### src/rtl/operand_sequencer_if.sv
// Handshake and operand bus between operand_sequencer and the LDH datapath.
// master: the sequencer (drives load/busy/readyR, operands, status).
// slave:  the datapath side (drives start/done, observes everything else).
interface operand_sequencer_if #(
  parameter int unsigned WIDTH = 8,
  parameter int unsigned IDX_W = 2
);
  logic             start;
  logic             done;
  logic             load;
  logic             busy;
  logic             readyR;
  logic [WIDTH-1:0] A;
  logic [WIDTH-1:0] B;
  logic [IDX_W-1:0] vec_idx;
  logic             finished;
  logic             timeout_err;

  modport master (
    input  start, done,
    output load, busy, readyR, A, B, vec_idx, finished, timeout_err
  );

  modport slave (
    output start, done,
    input  load, busy, readyR, A, B, vec_idx, finished, timeout_err
  );
endinterface

### src/rtl/operand_sequencer.sv
// operand_sequencer: produces NUM_VECTORS operand pairs A/B from two LFSRs
// and drives the LDH datapath load/busy/readyR handshake for each pair.
// The strobes (load/busy/readyR) are registered copies of the FSM state, so
// they trail the state by one cycle; this gives operands one settled cycle
// before load rises. done is sampled while the FSM itself is in BUSY.
// Optional: define OPSEQ_TIMEOUT_EN to abort a BUSY phase that exceeds
// TIMEOUT_CYCLES cycles (sets the sticky timeout_err). Without it, BUSY
// waits indefinitely and timeout_err is tied low.
module operand_sequencer #(
  parameter int unsigned      WIDTH          = 8,
  parameter int unsigned      NUM_VECTORS    = 4,
  parameter logic [WIDTH-1:0] TAPS           = 8'hB8,
  parameter logic [WIDTH-1:0] SEED_A         = 8'hE9,
  parameter logic [WIDTH-1:0] SEED_B         = 8'hC3,
  parameter int unsigned      TIMEOUT_CYCLES = 16
) (
  input  logic                clk,
  input  logic                reset,
  operand_sequencer_if.master bus
);

  localparam int unsigned IDX_W = (NUM_VECTORS > 1) ? $clog2(NUM_VECTORS) : 1;
  localparam logic [IDX_W-1:0] LAST_IDX = IDX_W'(NUM_VECTORS - 1);

  // An all-zero seed would lock the LFSR, so it is replaced by 1.
  localparam logic [WIDTH-1:0] ONE        = {{(WIDTH-1){1'b0}}, 1'b1};
  localparam logic [WIDTH-1:0] SEED_A_EFF = (SEED_A == '0) ? ONE : SEED_A;
  localparam logic [WIDTH-1:0] SEED_B_EFF = (SEED_B == '0) ? ONE : SEED_B;

  typedef enum logic [2:0] {
    S_IDLE,
    S_LOAD,
    S_BUSY,
    S_READY,
    S_FINISH
  } state_t;

  state_t           state_q, state_d;
  logic [WIDTH-1:0] a_q, a_d;
  logic [WIDTH-1:0] b_q, b_d;
  logic [IDX_W-1:0] idx_q, idx_d;
  logic             load_q, busy_q, ready_q;
  logic             finished_q;
  logic             restart;
  logic             timeout_hit;

  function automatic logic [WIDTH-1:0] lfsr_step(input logic [WIDTH-1:0] x);
    return {x[WIDTH-2:0], ^(x & TAPS)};
  endfunction

`ifdef OPSEQ_TIMEOUT_EN
  localparam int unsigned CNT_W = (TIMEOUT_CYCLES > 1) ? $clog2(TIMEOUT_CYCLES) : 1;
  localparam logic [CNT_W-1:0] CNT_LAST = CNT_W'(TIMEOUT_CYCLES - 1);

  logic [CNT_W-1:0] busy_cnt_q, busy_cnt_d;
  logic             timeout_err_q;

  // Count completed BUSY cycles; the count is zero on the first BUSY cycle.
  always_comb begin
    busy_cnt_d = '0;
    if (state_q == S_BUSY) begin
      busy_cnt_d = busy_cnt_q + 1'b1;
    end
  end

  // Abort only when the last allowed BUSY cycle ends without done;
  // done on that same cycle still wins.
  assign timeout_hit = (state_q == S_BUSY) && !bus.done && (busy_cnt_q == CNT_LAST);

  // BUSY cycle counter register.
  always_ff @(posedge clk or negedge reset) begin
    if (!reset) begin
      busy_cnt_q <= '0;
    end else begin
      busy_cnt_q <= busy_cnt_d;
    end
  end

  // Sticky abort flag, cleared only by a restart or reset.
  always_ff @(posedge clk or negedge reset) begin
    if (!reset) begin
      timeout_err_q <= 1'b0;
    end else if (restart) begin
      timeout_err_q <= 1'b0;
    end else if (timeout_hit) begin
      timeout_err_q <= 1'b1;
    end
  end

  assign bus.timeout_err = timeout_err_q;
`else
  assign timeout_hit     = 1'b0;
  assign bus.timeout_err = 1'b0;
`endif

  // Next-state logic plus operand/index updates tied to state transitions.
  always_comb begin
    state_d = state_q;
    a_d     = a_q;
    b_d     = b_q;
    idx_d   = idx_q;
    restart = 1'b0;
    unique case (state_q)
      S_IDLE: begin
        if (bus.start) begin
          state_d = S_LOAD;
        end
      end
      S_LOAD: begin
        state_d = S_BUSY;
      end
      S_BUSY: begin
        if (bus.done) begin
          state_d = S_READY;
        end else if (timeout_hit) begin
          state_d = S_FINISH;
        end
      end
      S_READY: begin
        if (idx_q == LAST_IDX) begin
          state_d = S_FINISH;
        end else begin
          state_d = S_LOAD;
          idx_d   = idx_q + 1'b1;
          a_d     = lfsr_step(a_q);
          b_d     = lfsr_step(b_q);
        end
      end
      S_FINISH: begin
        if (bus.start) begin
          state_d = S_LOAD;
          restart = 1'b1;
          a_d     = SEED_A_EFF;
          b_d     = SEED_B_EFF;
          idx_d   = '0;
        end
      end
      default: begin
        state_d = S_IDLE;
      end
    endcase
  end

  // State, operand and vector-index registers.
  always_ff @(posedge clk or negedge reset) begin
    if (!reset) begin
      state_q <= S_IDLE;
      a_q     <= SEED_A_EFF;
      b_q     <= SEED_B_EFF;
      idx_q   <= '0;
    end else begin
      state_q <= state_d;
      a_q     <= a_d;
      b_q     <= b_d;
      idx_q   <= idx_d;
    end
  end

  // Registered strobes: one-hot copies of the current state.
  always_ff @(posedge clk or negedge reset) begin
    if (!reset) begin
      load_q  <= 1'b0;
      busy_q  <= 1'b0;
      ready_q <= 1'b0;
    end else begin
      load_q  <= (state_q == S_LOAD);
      busy_q  <= (state_q == S_BUSY);
      ready_q <= (state_q == S_READY);
    end
  end

  // Sticky run-complete flag; a restart clears it on the restart edge.
  always_ff @(posedge clk or negedge reset) begin
    if (!reset) begin
      finished_q <= 1'b0;
    end else if (restart) begin
      finished_q <= 1'b0;
    end else if (state_q == S_FINISH) begin
      finished_q <= 1'b1;
    end
  end

  assign bus.load     = load_q;
  assign bus.busy     = busy_q;
  assign bus.readyR   = ready_q;
  assign bus.A        = a_q;
  assign bus.B        = b_q;
  assign bus.vec_idx  = idx_q;
  assign bus.finished = finished_q;

endmodule

### src/flat_wrapper.sv
// flat-port wrapper written by rule: the top's interface ports become plain ports
module operand_sequencer_flat 
#(
  parameter int unsigned      WIDTH          = 8,
  parameter int unsigned      NUM_VECTORS    = 4,
  parameter logic [WIDTH-1:0] TAPS           = 8'hB8,
  parameter logic [WIDTH-1:0] SEED_A         = 8'hE9,
  parameter logic [WIDTH-1:0] SEED_B         = 8'hC3,
  parameter int unsigned      TIMEOUT_CYCLES = 16
)
  (clk, reset, bus_start, bus_done, bus_load, bus_busy, bus_readyR, bus_A, bus_B, bus_vec_idx, bus_finished, bus_timeout_err);
  operand_sequencer_if #(.WIDTH(WIDTH), .IDX_W(2)) bus_i ();
  input  logic clk;
  input  logic reset;
  input wire logic [$bits(bus_i.start)-1:0] bus_start;
  input wire logic [$bits(bus_i.done)-1:0] bus_done;
  output wire logic [$bits(bus_i.load)-1:0] bus_load;
  output wire logic [$bits(bus_i.busy)-1:0] bus_busy;
  output wire logic [$bits(bus_i.readyR)-1:0] bus_readyR;
  output wire logic [$bits(bus_i.A)-1:0] bus_A;
  output wire logic [$bits(bus_i.B)-1:0] bus_B;
  output wire logic [$bits(bus_i.vec_idx)-1:0] bus_vec_idx;
  output wire logic [$bits(bus_i.finished)-1:0] bus_finished;
  output wire logic [$bits(bus_i.timeout_err)-1:0] bus_timeout_err;
  assign bus_i.start = bus_start;
  assign bus_i.done = bus_done;
  assign bus_load = bus_i.load;
  assign bus_busy = bus_i.busy;
  assign bus_readyR = bus_i.readyR;
  assign bus_A = bus_i.A;
  assign bus_B = bus_i.B;
  assign bus_vec_idx = bus_i.vec_idx;
  assign bus_finished = bus_i.finished;
  assign bus_timeout_err = bus_i.timeout_err;
  operand_sequencer #(.WIDTH(WIDTH), .NUM_VECTORS(NUM_VECTORS), .TAPS(TAPS), .SEED_A(SEED_A), .SEED_B(SEED_B), .TIMEOUT_CYCLES(TIMEOUT_CYCLES)) u_core (.clk(clk), .reset(reset), .bus(bus_i));
endmodule
### config.mk
export PLATFORM = ihp-sg13g2
export DESIGN_NAME = operand_sequencer_flat
export DESIGN_NICKNAME = d
export VERILOG_FILES = /design/src/rtl/operand_sequencer_if.sv /design/src/rtl/operand_sequencer.sv /design/src/flat_wrapper.sv
export SDC_FILE = /design/constraint.sdc
export NUM_CORES = 1
export LEC_CHECK = 0
export ABC_CLOCK_PERIOD_IN_PS = 850
export BUFFER_PORTS_ARGS = -buffer_cell sg13g2_buf_2
export CAP_MARGIN = 20
export CORE_UTILIZATION = 35
export CTS_CLUSTER_SIZE = 4
export DETAILED_ROUTE_END_ITERATION = 10
export MAX_ROUTING_LAYER = Metal4
export PLACE_DENSITY = 0.57
export SLEW_MARGIN = 25
export SYNTH_ARGS = -nofsm -noshare
export SYNTH_HDL_FRONTEND = slang
export SYNTH_SLANG_ARGS = --single-unit
### constraint.sdc
create_clock -name clk -period 0.85 [get_ports clk]
set_input_delay 0.255 -clock clk [delete_from_list [all_inputs] [get_ports clk]]
set_output_delay 0.255 -clock clk [all_outputs]
set_load 0.02 [all_outputs]
==> summary.txt, run 1 <==
Run status -> complete, but fails checks
Failing checks -> negative setup slack
Area growth, synth to finish -> 23.6%
GR Overflow Total -> 0
Required @ worst endpoint -> 0.93 ns
Max-fanout violation count -> 0
CP Capture Type -> register
Rows -> 20
Tightest Hold Check Type -> in2reg
Setup Skew -> 0.00222 ns
Max-cap violations -> 0
Final hold vios -> 0
#FFs+latches synth -> 25
Max IR drop VDD -> 16300 uV
Largest net degree at the start of global routing -> 9
Die Ht -> 114 um
Synthesized area -> 0.00221 mm^2
Post-synthesis xor/xnor area fraction -> 0.0394
YS warnings -> 1
Worst Slack Setup Final -> -0.0132 ns
Fmax -> 1.16 GHz
PortBufs -> 25
PwrDens -> 1880 mW/mm^2
Final antenna-violating net count -> 0
CP cell instances -> nand3b_1 > a21o_1 > buf_4 > mux2_2
Compound-Gate Fraction of Synth Area -> 0.108
TritonCTS clock tree -> done
Synth Instances -> 113
# diodes -> 0
DRC violations left -> 0
Largest family of logic cells by synthesized area -> multiplexers
Drt initial violations -> 36
Reg clk slew, reported paths -> 0.05 ns
Total GRT Usage -> 0.0584
Leak -> 219 nW
WL Metal4 -> 42 um
RSZ-0062 raised after global routing -> true
Via density -> 5.38
Fin nets -> 162
Antenna violations before repair -> 0
Core ar. -> 0.00595 mm^2
DIE WIDTH -> 114 um
Crit-path max cell delay -> 0.21 ns
Arr. time, crit path -> 0.94 ns
Vias in the first global route -> 927
IO Count -> 27
Syn Nets -> 117
CTS Sinks -> 25
Die Footprint -> 0.0131 mm^2
Final WL -> 3710 um
Top layer in use -> Metal4
Final Util -> 0.459
Num CTS Buffers -> 5
Num tapcells -> 0
Fin crit period -> 0.863 ns
Max Root-Sink Buffers -> 2
Power consumption -> 5.12 mW
Critical path class -> reg2reg
Setup crit start kind -> register
Multiplexer share of the synthesized area -> 0.145
Clk Latency, worst-skew pair -> 0.19 ns
Share of cells above drive strength 1 -> 0.365
Via count -> 855
Initial core utilization -> 0.371
Total iterations of the first detailed-routing run -> 4
Fin Setup TNS -> -0.0639 ns
Worst slew margin -> 0.941
Register area share after synthesis -> 0.555
CTS H-tree depth -> 2
Routed Metal3 length -> 1490 um
Setup Viol. Count Final -> 9
RePlAce Congestion -> 0.611
Placement Setup Slack -> -0.117 ns
Slew Viols, Final -> 0
DP HPWL -> 2780 um
Least-Margin Pin Slew -> 0.149 ns
Root Buffer -> buf_4
Simple-gate share of the synthesized area -> 0.0468
First-pass GRT wire length -> 5900 um
Hold buffer count at cts -> 0
CP Max Fanout -> 8
Routed WL per cell -> 23.4 um
Metal2 WL -> 2190 um
Yosys cell types -> 22
Worst path slowest cell -> dfrbpq_2
Final period util -> 1.02
Post-Syn Area per Cell -> 19.5 um^2
-- what timing repair did --
action | in CTS | in global routing
gates resized for setup | 5 | 8
setup buffers | 2 | 1
pin swaps | 1 | 0
gates cloned | 0 | 0
endpoints found under the setup margin | 18 | 23
-- worst paths after layout --
kind	from	endpoint	slack (ns)	depth (start not counted)
hold / removal	bus_done	u_core.state_q[0]	0.28	3
hold reg to reg	u_core.state_q[1]	u_core.bus.load	0.29	1
min in group asynchronous	reset	u_core.bus.B[2]	0.31	1
max in group asynchronous	reset	u_core.bus.B[7]	0.39	2
setup / recovery	u_core.state_q[1]	u_core.bus.A[1]	-0.01	4
setup reg to reg	u_core.state_q[1]	u_core.bus.A[1]	-0.01	4
-- worst max-delay path: cells and delay by family (launching register included) --
kind	cells	cell delay [ns]
and+or+nand+nor	1	0.11
muxes	1	0.15
DFF	1	0.21
AOI/OAI and AO/OA	1	0.16
buffers and inverters	1	0.12
-- cell usage in the layout, fill, tap and decap left out --
cell | synthesis | layout
a21o_1 | 3 | 3
a21oi_1 | 19 | 19
and2_1 | 1 | 1
buf_1 | 1 | 7
buf_2 | 4 | 27
buf_4 | 0 | 8
buf_8 | 1 | 8
dfrbpq_1 | 25 | 18
dfrbpq_2 | 0 | 7
inv_1 | 21 | 24
mux2_1 | 10 | 10
mux2_2 | 7 | 7
nand2b_1 | 2 | 2
nand3b_1 | 1 | 1
nand4_1 | 1 | 1
nor2_1 | 1 | 1
nor2b_1 | 3 | 2
nor2b_2 | 0 | 1
nor3_1 | 1 | 1
o21ai_1 | 3 | 3
or2_1 | 1 | 1
tielo | 1 | 1
xnor2_1 | 4 | 4
xor2_1 | 2 | 2
-- layout make-up --
| type | instances | area [um^2] |
|---|---|---|
| Sequential cell | 25 | 1240 |
| Fill cell | 355 | 3220 |
| Multi-Input combinational cell | 59 | 753 |
| Timing Repair Buffer | 45 | 528 |
| Clock buffer | 5 | 72.6 |
| Clock inverter | 3 | 16.3 |
| Inverter | 21 | 114 |
| Tie cell | 1 | 7.26 |
-- report_power, final --
part	total (mW)	internal, mW	switching, mW
logic	2.06	1.09	0.971
registers	2.57	2.36	0.215
clock network	0.485	0.228	0.256
total	5.12	3.68	1.44
-- kinds of logic (layout without fill, tap and decap cells) --
family,count (synthesis),count (layout)
buffers and inverters,28,74
AOI/OAI and AO/OA,25,25
DFF,25,25
muxes,17,17
and+or+nand+nor,11,11
xor gates and xnor gates,6,6
other,1,1
-- cells in the mapped netlist, drive strengths merged --
cell type / n / share of area
xnor2: 4 / 0.026
nand2b: 2 / 0.0082
o21ai: 3 / 0.012
nor2: 1 / 0.0033
nor3: 1 / 0.0041
buf: 7 / 0.051
or2: 1 / 0.0041
a21o: 3 / 0.017
tielo: 1 / 0.0033
nor2b: 3 / 0.012
and2: 1 / 0.0041
nand3b: 1 / 0.0058
mux2: 17 / 0.15
dfrbpq: 25 / 0.55
a21oi: 19 / 0.078
xor2: 2 / 0.013
nand4: 1 / 0.0049
inv: 21 / 0.052
-- metal layers --
metal   vias up  track usage
Metal5        -            -
Metal2      365        0.109
Metal3       17       0.0641
Metal1      473            -
Metal4        0            0
-- state kept, by name, summed over array words and instances, names as in the netlist --
signal               flops
u_core.bus.vec_idx       2
u_core.bus.load          1
u_core.bus.finished      1
u_core.bus.B             8
u_core.bus.A             8
u_core.bus.readyR        1
u_core.bus.busy          1
u_core.state_q           3
-- metrics by stage --
stage               std cells  hold WS [ns]  cell area (um^2)
floorplan                 113         0.257              2230
global placement          149         0.278              2550
detailed placement        149         0.285              2550
CTS                       159         0.276              2690
global route              159         0.280              2730
finish                    159         0.283              2730
Note: power is estimated with default switching activity, not from simulation.
==> run 2: changes to the inputs <==
- CELL_PAD_IN_SITES_DETAIL_PLACEMENT: unset -> 0
- CELL_PAD_IN_SITES_GLOBAL_PLACEMENT: unset -> 1
- CORE_UTILIZATION: 35 -> 40
- PLACE_DENSITY: 0.57 -> 0.76
==> run 2 against run 1 <==
Compared with the run above:
- the flow still finishes with violations (negative setup slack)
- via count grew 4.1%
- sequential power hardly changed
- core utilization rose by 6.1 points
- power rose by 1.9%
- combinational power rose by 5%
- routed wire length is 0.65% higher
- setup slack worse by 0.0030 ns
- largest cell class unchanged
==> summary.txt, run 2 (synthesis gave the netlist of run 1 again) <==
Run status -> complete, but fails checks
Failing checks -> negative setup slack
Total GRT Usage -> 0.0668
Fin Setup TNS -> -0.116 ns
Setup Skew -> 0.00332 ns
Routed WL per cell -> 22.9 um
Fin nets -> 166
Root Buffer -> buf_4
Share of cells above drive strength 1 -> 0.374
Via count -> 890
Worst slew margin -> 0.929
RSZ-0062 raised after global routing -> true
Max-fanout violation count -> 0
Fmax -> 1.15 GHz
DP HPWL -> 2880 um
Drt initial violations -> 19
Commonest non-fill, non-tap cell in the layout -> buf_2
Max IR drop VDD -> 15900 uV
Final hold vios -> 0
CP Capture Type -> register
Rows -> 19
Die Footprint -> 0.0119 mm^2
Fin crit period -> 0.866 ns
Leak -> 177 nW
Largest net degree at the start of global routing -> 9
Antenna violations before repair -> 0
CP Max Fanout -> 6
Final antenna-violating net count -> 0
Hold Path Sink -> u_core.state_q[0]
CTS Sinks -> 25
Slew Viols, Final -> 0
Via density -> 5.46
GR Overflow Total -> 0
CTS H-tree depth -> 2
R2r setup slk -> -0.02 ns
# diodes -> 0
TritonCTS clock tree -> done
DIE WIDTH -> 109 um
Num tapcells -> 0
Metal2 WL -> 2090 um
Final Util -> 0.520
IO Count -> 27
Placed Instances -> 153
Vias in the first global route -> 1010
DRC violations left -> 0
Worst r2r dst -> u_core.bus.A[0]
Num CTS Buffers -> 5
Max-cap violations -> 0
PwrDens -> 1890 mW/mm^2
Setup Viol. Count Final -> 13
Hold path depth -> 3
Reg clk slew, reported paths -> 0.05 ns
Most frequent cells in the layout -> 26 x buf_2, 21 x inv_1, 19 x a21oi_1
Least-Margin Pin Slew -> 0.179 ns
WL Metal4 -> 12 um
Fill cells -> 305
Max Root-Sink Buffers -> 2
Total iterations of the first detailed-routing run -> 4
Setup crit start kind -> register
Critical path class -> reg2reg
First-pass GRT wire length -> 6230 um
PortBufs -> 25
RR Startpoint -> u_core.state_q[2]
Final period util -> 1.02
Initial core utilization -> 0.416
Tightest Hold Check Type -> in2reg
Core ar. -> 0.00531 mm^2
Area growth, synth to finish -> 25.0%
Fin cells -> 163
Clk Latency, worst-skew pair -> 0.20 ns
Required @ worst endpoint -> 0.93 ns
Arr. time, crit path -> 0.95 ns
Die Ht -> 109 um
Worst Slack Setup Final -> -0.0163 ns
Worst reg2reg path depth -> 4
Routed Metal3 length -> 1640 um
Hold buffer count at cts -> 0
Final WL -> 3740 um
RePlAce Congestion -> 0.590
Top layer in use -> Metal4
HP Start -> bus_done
[run 2: cell count changes in the layout (fill, tap and decap cells not counted)]
cell	delta
buf_2	-1
buf_1	+6
buf_4	-1
dfrbpq_2	+1
inv_2	+3
nor2b_2	+1
nor2b_1	-1
inv_1	-3
dfrbpq_1	-1
[run 2: final cells by class]
cell class | instances | area, um^2 | area share
timing repair buffer | 49 | 548 | 0.199
multi-input combinational | 59 | 757 | 0.274
clock inverter | 3 | 16.3 | 0.00592
tie | 1 | 7.26 | 0.00263
inverter | 21 | 120 | 0.0434
clock buffer | 5 | 72.6 | 0.0263
sequential | 25 | 1240 | 0.449
[run 2: through the flow]
step	power, mW	hold slack (ns)	cell area (um^2)	setup slack [ns]
after floorplan	3.87	0.257	2230	-0.0251
after global placement	4.45	0.305	2510	-0.0976
after detailed placement	4.48	0.309	2510	-0.139
after CTS	5.05	0.284	2640	-0.0225
after global routing	5.54	0.276	2760	-0.0540
final	5.22	0.290	2760	-0.0163
[run 2: how the worst max path moves through the flow]
| stage | depth (start not counted) | to | from |
|---|---|---|---|
| final | 4 | u_core.bus.A[0] | u_core.state_q[2] |
| after global routing | 4 | u_core.bus.B[6] | u_core.state_q[2] |
| after detailed placement | 5 | u_core.bus.B[6] | bus_start |
| after CTS | 4 | u_core.bus.B[6] | u_core.state_q[2] |
| after global placement | 5 | u_core.bus.B[2] | bus_start |
| after floorplan | 5 | u_core.bus.A[3] | u_core.state_q[2] |
[run 2: metal layers]
layer   track usage  vias up
Metal1            -      483
Metal3       0.0781        4
Metal5            -        -
Metal2        0.118      403
Metal4            0        0
[run 2: critical path, stage by stage, from the launching register on]
cell	delay (ns)
dfrbpq_2	0.20
nand3b_1	0.12
a21o_1	0.17
buf_4	0.12
mux2_2	0.14
[run 2: power breakdown]
group	total (mW)	internal [mW]	switching (mW)
clock	0.474	0.228	0.247
sequential	2.59	2.36	0.225
combinational	2.16	1.16	0.996
[run 2: what timing repair did]
item	CTS	global route
gates resized for setup	6	18
endpoints found under the setup margin	16	25
pin swaps	0	1
setup buffers	0	2
==> run 3: changes to the inputs <==
- ABC_CLOCK_PERIOD_IN_PS: 850 -> 800
- CORE_UTILIZATION: 40 -> 44
- PLACE_DENSITY: 0.76 -> 0.79
- clock period: 0.85 -> 0.8 ns (I/O delays scaled with it)
==> run 3 against run 2 <==
Compared with the run above:
- the run still ends with negative setup slack unresolved
- global-route usage increased by 0.059 points
- sequential share of layout area shrank 1.6 points
- maximum frequency increased by 1.5%
- non-clock buffer count up 2
- highest routed layer unchanged
==> summary.txt, run 3 (synthesis gave the netlist of run 1 again) <==
IO Count -> 27
Final antenna-violating net count -> 0
GR Overflow Total -> 0
Max-fanout violation count -> 0
Most frequent cells in the layout -> 22 x buf_2, 18 x a21oi_1, 15 x inv_1
DIE WIDTH -> 106 um
CP cell instances -> nand3b_1 > a21o_1 > buf_4 > mux2_2
Final period util -> 1.07
Final Util -> 0.599
Commonest non-fill, non-tap cell in the layout -> buf_2
Crit-path max cell delay -> 0.19 ns
Worst Slack Setup Final -> -0.0536 ns
Leak -> 140 nW
Sequential Area -> 0.00125 mm^2
Failing checks -> negative setup slack
Share of cells above drive strength 1 -> 0.442
# diodes -> 0
Clk Latency, worst-skew pair -> 0.19 ns
Critical path class -> reg2reg
Setup crit start kind -> register
Reg clk slew, reported paths -> 0.05 ns
Setup Viol. Count Final -> 16
Power consumption -> 5.83 mW
Fin crit period -> 0.854 ns
Placement Setup Slack -> -0.145 ns
Largest net degree at the start of global routing -> 9
Die Ht -> 106 um
Slew Viols, Final -> 0
Total GRT Usage -> 0.0674
Tightest Hold Check Type -> in2async
First-pass GRT wire length -> 5820 um
Max-cap violations -> 0
Routed WL per cell -> 22.6 um
DRC violations left -> 0
TritonCTS clock tree -> done
Fin nets -> 168
Area growth, synth to finish -> 30.2%
Worst path slowest cell -> dfrbpq_2
Multi-input gate area -> 762 um^2
Vias in the first global route -> 913
Num tapcells -> 0
RSZ-0062 raised after global routing -> true
Worst slew margin -> 0.947
Antenna violations before repair -> 0
CTS H-tree depth -> 2
Num CTS Buffers -> 5
CP Max Fanout -> 8
Delay-heaviest family, CP -> flip-flops
Setup Skew -> 0.00575 ns
Required @ worst endpoint -> 0.88 ns
Root Buffer -> buf_4
CP Capture Type -> register
CTS Sinks -> 25
Arr. time, crit path -> 0.93 ns
Initial core utilization -> 0.460
Least-Margin Pin Slew -> 0.133 ns
Fill cells -> 266
Hold buffer count at cts -> 0
PwrDens -> 2030 mW/mm^2
DP HPWL -> 2750 um
Via density -> 5.44
Drt initial violations -> 41
RePlAce Congestion -> 0.586
Bufs and invs on worst path -> 1
PortBufs -> 25
Max IR drop VDD -> 15300 uV
Run status -> complete, but fails checks
Rows -> 18
Core ar. -> 0.00480 mm^2
Max Root-Sink Buffers -> 2
Via count -> 898
Final WL -> 3730 um
Die Footprint -> 0.0112 mm^2
Fmax -> 1.17 GHz
Final hold vios -> 0
Total iterations of the first detailed-routing run -> 4
==> run 3: changes by cell type in the layout (fill, tap and decap cells not counted) <==
cell	delta
a21oi_2	+1
inv_1	-6
buf_1	+1
buf_8	+5
a21oi_1	-1
buf_2	-4
inv_2	+5
dfrbpq_1	-4
inv_4	+1
dfrbpq_2	+4
==> run 3: cell type report <==
class | count | share of cell area
clock buffers | 5 | 0.0252
flip-flops and latches | 25 | 0.433
multi-input cells | 59 | 0.265
inverters | 21 | 0.0467
repair buffers | 51 | 0.221
clock inverters | 3 | 0.00568
tie cells | 1 | 0.00252
==> run 3: per-layer routing <==
layer / global-route usage / wire, um / up-vias
Metal1: - / - / 488
Metal2: 0.125 / 2080 / 399
Metal3: 0.0745 / 1600 / 11
Metal4: 0 / 53 / 0
Metal5: - / 0 / -
==> run 3: report_power, final <==
group | total, mW | internal, mW | switching [mW]
clock network | 0.508 | 0.242 | 0.266
registers | 2.78 | 2.53 | 0.254
logic | 2.54 | 1.44 | 1.10
==> run 3: worst reg2reg max path, stage delays in order (launching register included) <==
cell	delay [ns]
dfrbpq_2	0.19
nand3b_1	0.13
a21o_1	0.15
buf_4	0.11
mux2_2	0.15
==> run 3: repair_timing <==
item	CTS	global route
pin swaps	0	1
endpoints found under the setup margin	23	32
resized for setup	13	24
endpoints found under the hold margin	0	0
setup buffers	3	5
==> run 3: final timing paths <==
| kind | slack [ns] | start | to | cells after the start |
|---|---|---|---|---|
| worst max-delay path | -0.05 | u_core.state_q[2] | u_core.bus.B[5] | 4 |
| worst min-delay path | 0.26 | reset | u_core.bus.A[1] | 1 |
| worst max register to register | -0.05 | u_core.state_q[2] | u_core.bus.B[5] | 4 |
| worst min register to register | 0.32 | u_core.bus.finished | u_core.bus.finished | 1 |
| max in group asynchronous | 0.34 | reset | u_core.bus.busy | 2 |
| min in group clk | 0.26 | bus_done | u_core.state_q[0] | 3 |
==> run 3: per-stage QoR <==
stage / TNS (ns) / hold slack (ns) / area, um^2 / std cells
detailed placement: -2.20 / 0.307 / 2500 / 150
finish: -0.680 / 0.260 / 2880 / 165
global placement: -1.70 / 0.306 / 2500 / 150
CTS: -0.551 / 0.253 / 2690 / 161
global route: -1.47 / 0.252 / 2880 / 165
floorplan: -0.807 / 0.257 / 2230 / 113
